## src/rtl/traffic_lamp_sr_driver.sv

```systemverilog
// traffic_lamp_sr_driver: sequences RED/GREEN/YELLOW through three external SR lamp latches
//
// Ports:
//   clk      - single clock; all state updates on its rising edge
//   reset_n  - asynchronous active-low reset
//   emg      - emergency request (ends a GREEN dwell early, freezes RED while high)
//   lamp_s   - latch set lines   (bit0 red, bit1 yellow, bit2 green)
//   lamp_r   - latch reset lines (same bit order)
//   lamp_en  - latch enable strobes; each latch captures s/r on the rising edge of its enable
//   phase    - current lamp state: 0 RED, 1 GREEN, 2 YELLOW, 3 INIT
//   cmd_busy - high during the SETUP/PULSE/HOLD cycles of a latch command
module traffic_lamp_sr_driver #(
    parameter int PULSE_CYC  = 2,
    parameter int RED_CYC    = 8,
    parameter int GREEN_CYC  = 6,
    parameter int YELLOW_CYC = 2
) (
    input  logic       clk,
    input  logic       reset_n,
    input  logic       emg,
    output logic [2:0] lamp_s,
    output logic [2:0] lamp_r,
    output logic [2:0] lamp_en,
    output logic [1:0] phase,
    output logic       cmd_busy
);

    localparam int MAX_PR  = (PULSE_CYC > RED_CYC) ? PULSE_CYC : RED_CYC;
    localparam int MAX_GY  = (GREEN_CYC > YELLOW_CYC) ? GREEN_CYC : YELLOW_CYC;
    localparam int MAX_CYC = (MAX_PR > MAX_GY) ? MAX_PR : MAX_GY;
    localparam int CW      = $clog2(MAX_CYC + 1);

    // Counters are loaded with length-1 and the phase ends on the cycle the count reads zero
    localparam logic [CW-1:0] PULSE_LD  = CW'(PULSE_CYC - 1);
    localparam logic [CW-1:0] RED_LD    = CW'(RED_CYC - 1);
    localparam logic [CW-1:0] GREEN_LD  = CW'(GREEN_CYC - 1);
    localparam logic [CW-1:0] YELLOW_LD = CW'(YELLOW_CYC - 1);

    localparam logic [1:0] PH_RED    = 2'd0;
    localparam logic [1:0] PH_GREEN  = 2'd1;
    localparam logic [1:0] PH_YELLOW = 2'd2;
    localparam logic [1:0] PH_INIT   = 2'd3;

    generate
        if (PULSE_CYC < 1) begin : g_bad_pulse
            $error("PULSE_CYC must be >= 1");
        end
        if (RED_CYC < 1) begin : g_bad_red
            $error("RED_CYC must be >= 1");
        end
        if (GREEN_CYC < 1) begin : g_bad_green
            $error("GREEN_CYC must be >= 1");
        end
        if (YELLOW_CYC < 1) begin : g_bad_yellow
            $error("YELLOW_CYC must be >= 1");
        end
    endgenerate

    typedef enum logic [2:0] {
        ST_INIT,
        ST_SETUP,
        ST_PULSE,
        ST_HOLD,
        ST_DWELL
    } state_t;

    state_t        state, state_nxt;
    logic [CW-1:0] cnt, cnt_nxt;
    logic [1:0]    cur, cur_nxt;
    logic [2:0]    on_mask, off_mask;
    logic [1:0]    tgt;
    logic [CW-1:0] dwell_ld;

    // The command, its destination and the destination dwell length all follow from the
    // lamp state being left; cur stays constant for the whole command, so s/r cannot move
    // while an enable is high.
    always_comb begin
        on_mask  = (cur == PH_RED)   ? 3'b100 :
                   (cur == PH_GREEN) ? 3'b010 : 3'b001;
        off_mask = (cur == PH_RED)    ? 3'b001 :
                   (cur == PH_GREEN)  ? 3'b100 :
                   (cur == PH_YELLOW) ? 3'b010 : 3'b110;
        tgt      = (cur == PH_RED)   ? PH_GREEN :
                   (cur == PH_GREEN) ? PH_YELLOW : PH_RED;
        dwell_ld = (tgt == PH_RED)   ? RED_LD :
                   (tgt == PH_GREEN) ? GREEN_LD : YELLOW_LD;
    end

    always_ff @(posedge clk or negedge reset_n) begin
        if (!reset_n) begin
            state <= ST_INIT;
            cnt   <= '0;
            cur   <= PH_INIT;
        end else begin
            state <= state_nxt;
            cnt   <= cnt_nxt;
            cur   <= cur_nxt;
        end
    end

    always_comb begin
        state_nxt = state;
        cnt_nxt   = cnt;
        cur_nxt   = cur;
        case (state)
            ST_INIT: state_nxt = ST_SETUP;
            ST_SETUP: begin
                state_nxt = ST_PULSE;
                cnt_nxt   = PULSE_LD;
            end
            ST_PULSE: begin
                if (cnt == '0) state_nxt = ST_HOLD;
                else cnt_nxt = cnt - 1'b1;
            end
            ST_HOLD: begin
                state_nxt = ST_DWELL;
                cur_nxt   = tgt;
                cnt_nxt   = dwell_ld;
            end
            ST_DWELL: begin
                // GREEN yields to emergency via YELLOW; RED is held by reloading its count
                if (cur == PH_GREEN && emg) state_nxt = ST_SETUP;
                else if (cur == PH_RED && emg) cnt_nxt = RED_LD;
                else if (cnt == '0) state_nxt = ST_SETUP;
                else cnt_nxt = cnt - 1'b1;
            end
            default: state_nxt = ST_INIT;
        endcase
    end

    always_comb begin
        cmd_busy = (state == ST_SETUP) || (state == ST_PULSE) || (state == ST_HOLD);
        lamp_s   = cmd_busy ? on_mask : 3'b000;
        lamp_r   = cmd_busy ? off_mask : 3'b000;
        lamp_en  = (state == ST_PULSE) ? (on_mask | off_mask) : 3'b000;
        phase    = cur;
    end

endmodule

```

## config.mk

```make
export PLATFORM = ihp-sg13g2
export DESIGN_NAME = traffic_lamp_sr_driver
export DESIGN_NICKNAME = d
export VERILOG_FILES = /design/src/rtl/traffic_lamp_sr_driver.sv
export SDC_FILE = /design/constraint.sdc
export NUM_CORES = 1
export LEC_CHECK = 0
export ABC_AREA = 1
export ABC_CLOCK_PERIOD_IN_PS = 1000
export BUFFER_PORTS_ARGS = -buffer_cell sg13g2_buf_4
export CAP_MARGIN = 15
export CORE_AREA = 20 20 83 86
export DETAILED_ROUTE_END_ITERATION = 12
export DIE_AREA = 0 0 103 106
export GPL_ROUTABILITY_DRIVEN = 0
export PLACE_DENSITY = 0.49
export SETUP_SLACK_MARGIN = 0.4
export SYNTH_ARGS = -nofsm -noshare
export SYNTH_HDL_FRONTEND = slang
export SYNTH_SLANG_ARGS = --single-unit
```

## constraint.sdc

```tcl
create_clock -name clk -period 1 [get_ports clk]
set_input_delay 0.15 -clock clk [delete_from_list [all_inputs] [get_ports clk]]
set_output_delay 0.15 -clock clk [all_outputs]
set_load 0.05 [all_outputs]
```

==> reports/metrics.csv <==
metric;value;unit
p_leak;0.1413;uW
timing.critical_path.arrival;0.85;ns
die_area;10920;um^2
end_kind;output port;
mappedNetlistArea;1040;um^2
clkLatencyLatePin;0.17;ns
critPathMaxFanout;5;
rsz0062_at_grt;yes;
die_extent_in_y;106;um
routedLengthmetal2;1427;um
timing.final.max_slew_violations;0;
achievable-frequency;1.002;GHz
remaining_drc_errors;0;
postSynthCellCount;80;
bufs_on_longest_clock_path;2;
ir_drop;12120;uV
num_antenna_cells;0;
total_wire_length_after_detailed_routing;2586;um
netlist_top_cells_area;sg13g2_dfrbpq_1, sg13g2_nand2_1, sg13g2_nor2_1;
cts.sink_count;9;
highest-signal-layer;Metal4;
detailroute.wirelength.metal4;2;um
fin_total_pwr;3039;uW
fillCellCount;237;
placement_rows;16;
finalSetupViolCount;0;
dr.pass1.iters;4;
final_cell_mix;sg13g2_buf_1, sg13g2_nand2_2, sg13g2_nor2_2, sg13g2_buf_2, sg13g2_buf_8;
parity_gate_share_of_the_synthesized_area_counting_xor_and_xnor_cells;1.396;%
max_slew.worst_pin.slew;0.1609;ns
overflow;0;
fin_setup_tns;0;ns
initial_utilization;27.55;%
post_synthesis_compound_gate_area_fraction;10.47;%
post_route_cells_drive_above_1_share;55.65;%
syn_avg_cell_area;13.00;um^2
yosys-mux-area-fraction;0;%
ys.warnings.count;1;
mostFrequentLayoutCell;sg13g2_buf_1;
run_status;finished clean;
synth.net_count;83;
ant_nets;0;
clkSlewWorstSetupHoldPaths;0.07;ns
post_synth_top_area_share;42.41;%
core_region_area;3774;um^2
yosys_reg_bits;9;
layout.nets;128;
final_period_minus_worst_setup_slack;0.9983;ns
numCtsBuffers;3;
via_count;656;
timing.critical_path.required;0.85;ns
element_type_at_the_critical_path_start;flop;
place.port_buffers;14;
drt-wirelength-per-cell;20.85;um
route.detailed.vias_per_inst;5.290;
timing.rr.end;state[2];
crit-reg2reg-launch;state[0];
hold_class;input pin to async pin;
pwr_density_cell;1734;nW/um^2
grt_start_max_net_pins;7;
pins_over_their_fanout_limit;0;
period_share;99.83;%
route.metal3.wl;1155;um
start_to_end_type_of_the_worst_setup_path;flop to output port;
dp_hpwl;1811;um
synth-simple-area-share;38.74;%
grt_pass1_wl;3974;um
reg2reg_slack;0.04;ns
groute.usage.overall;3.372;%
ctsHoldBuffers;0;
timing.max_slew.rel_slack;93.58;%
die_width;103;um
cts_root_buffer;sg13g2_buf_2;
drv.max_cap_violation_count;0;
ios;15;
well_tap_count;0;
clock_skew;0.008467;ns
final_hold_viol_count;0;
grt_antenna_before_repair;0;
post_synth_num_cell_types;17;
tritoncts;built;
vias_in_the_first_global_route;682;
synthToLayoutAreaGrowth;68.59;%
drt_first_iter_violations;35;
synth_comb_area_leader;simple AND/OR/NAND/NOR gates;
netlist.top_cell.by_area;sg13g2_dfrbpq_1;
htreeDepth;1;
yosysSeqAreaShare;42.41;%
r2r_cells;9;
-- stage by stage --
step	instance area (um^2)	instances	utilization [%]	hold slack, ns	setup slack [ns]
final	1753	124	46.44	0.1715	0.001748
after global routing	1753	124	46.44	0.1592	-0.06308
after CTS	1653	116	43.80	0.1708	0.009641
after global placement	1328	97	35.19	0.2877	0.06429
after floorplan	1136	80	-	0.2470	-0.09902
after detailed placement	1328	97	35.19	0.2889	0.1081
-- layout make-up --
type	count	area, um^2	share of cell area [%]
clock buffers	3	27.22	1.553
clock inverters	1	5.443	0.3106
flip-flops and latches	9	450.0	25.67
repair buffers	42	567.9	32.40
multi-input cells	61	626.0	35.71
inverters	8	76.20	4.348
-- kinds of logic after synthesis --
kind of cell	after synthesis
AOI/OAI and AO/OA	12
xor gates and xnor gates	1
buffers and inverters	10
DFF	9
and+or+nand+nor	48
-- cell usage after synthesis --
library cell     instances
sg13g2_inv_4             2
sg13g2_nor2b_2           1
sg13g2_nor3_1            1
sg13g2_nor2_2            1
sg13g2_inv_2             2
sg13g2_nor2b_1           2
sg13g2_dfrbpq_1          9
sg13g2_o21ai_1           4
sg13g2_nand2_1          17
sg13g2_buf_1             2
sg13g2_nand2_2           6
sg13g2_nand3_1           5
sg13g2_nor3_2            1
sg13g2_nor2_1           14
sg13g2_inv_1             4
sg13g2_xnor2_1           1
sg13g2_a21oi_1           8
-- state kept, by name, summed over array words and instances (netlist names) --
register,cells
state,3
cnt,4
phase,2
-- critical path, stage by stage (launching register included) --
cell and delay [ns]:
sg13g2_dfrbpq_2 0.22, sg13g2_inv_2 0.04, sg13g2_nand3_1 0.12, sg13g2_buf_2 0.13
sg13g2_a21oi_2 0.08, sg13g2_buf_8 0.10
-- worst max-delay path by stage --
stage                   from    endpoint  slack [ns]  cells past startpoint
floorplan           state[1]   lamp_s[0]        -0.1                      5
global placement    state[2]      cnt[2]        0.06                      8
detailed placement  state[2]      cnt[2]        0.11                      8
finish              state[0]  lamp_en[2]       0.002                      5
CTS                 state[2]   lamp_r[0]        0.01                      5
global route        state[0]  lamp_en[0]       -0.06                      5
-- power breakdown --
part	internal [uW]	switching (uW)	total [uW]
Sequential	707	117	824
Clock	62.9	89.9	153
Combinational	941	1120	2060
-- timing repair --
item	4_1_cts	5_1_grt
cloned	0	0
pin swaps	13	7
endpoints found under the hold margin	0	0
gates resized for setup	28	7
endpoints found under the setup margin	21	21
setup buffers	15	8
-- per-layer routing --
metal   GRT usage [%]  vias up
Metal2          7.770      307
Metal4              0        0
Metal3          5.958        2
Metal1              -      347
Metal5              0        -
No activity file was read; power rests on OpenSTA's default activity.
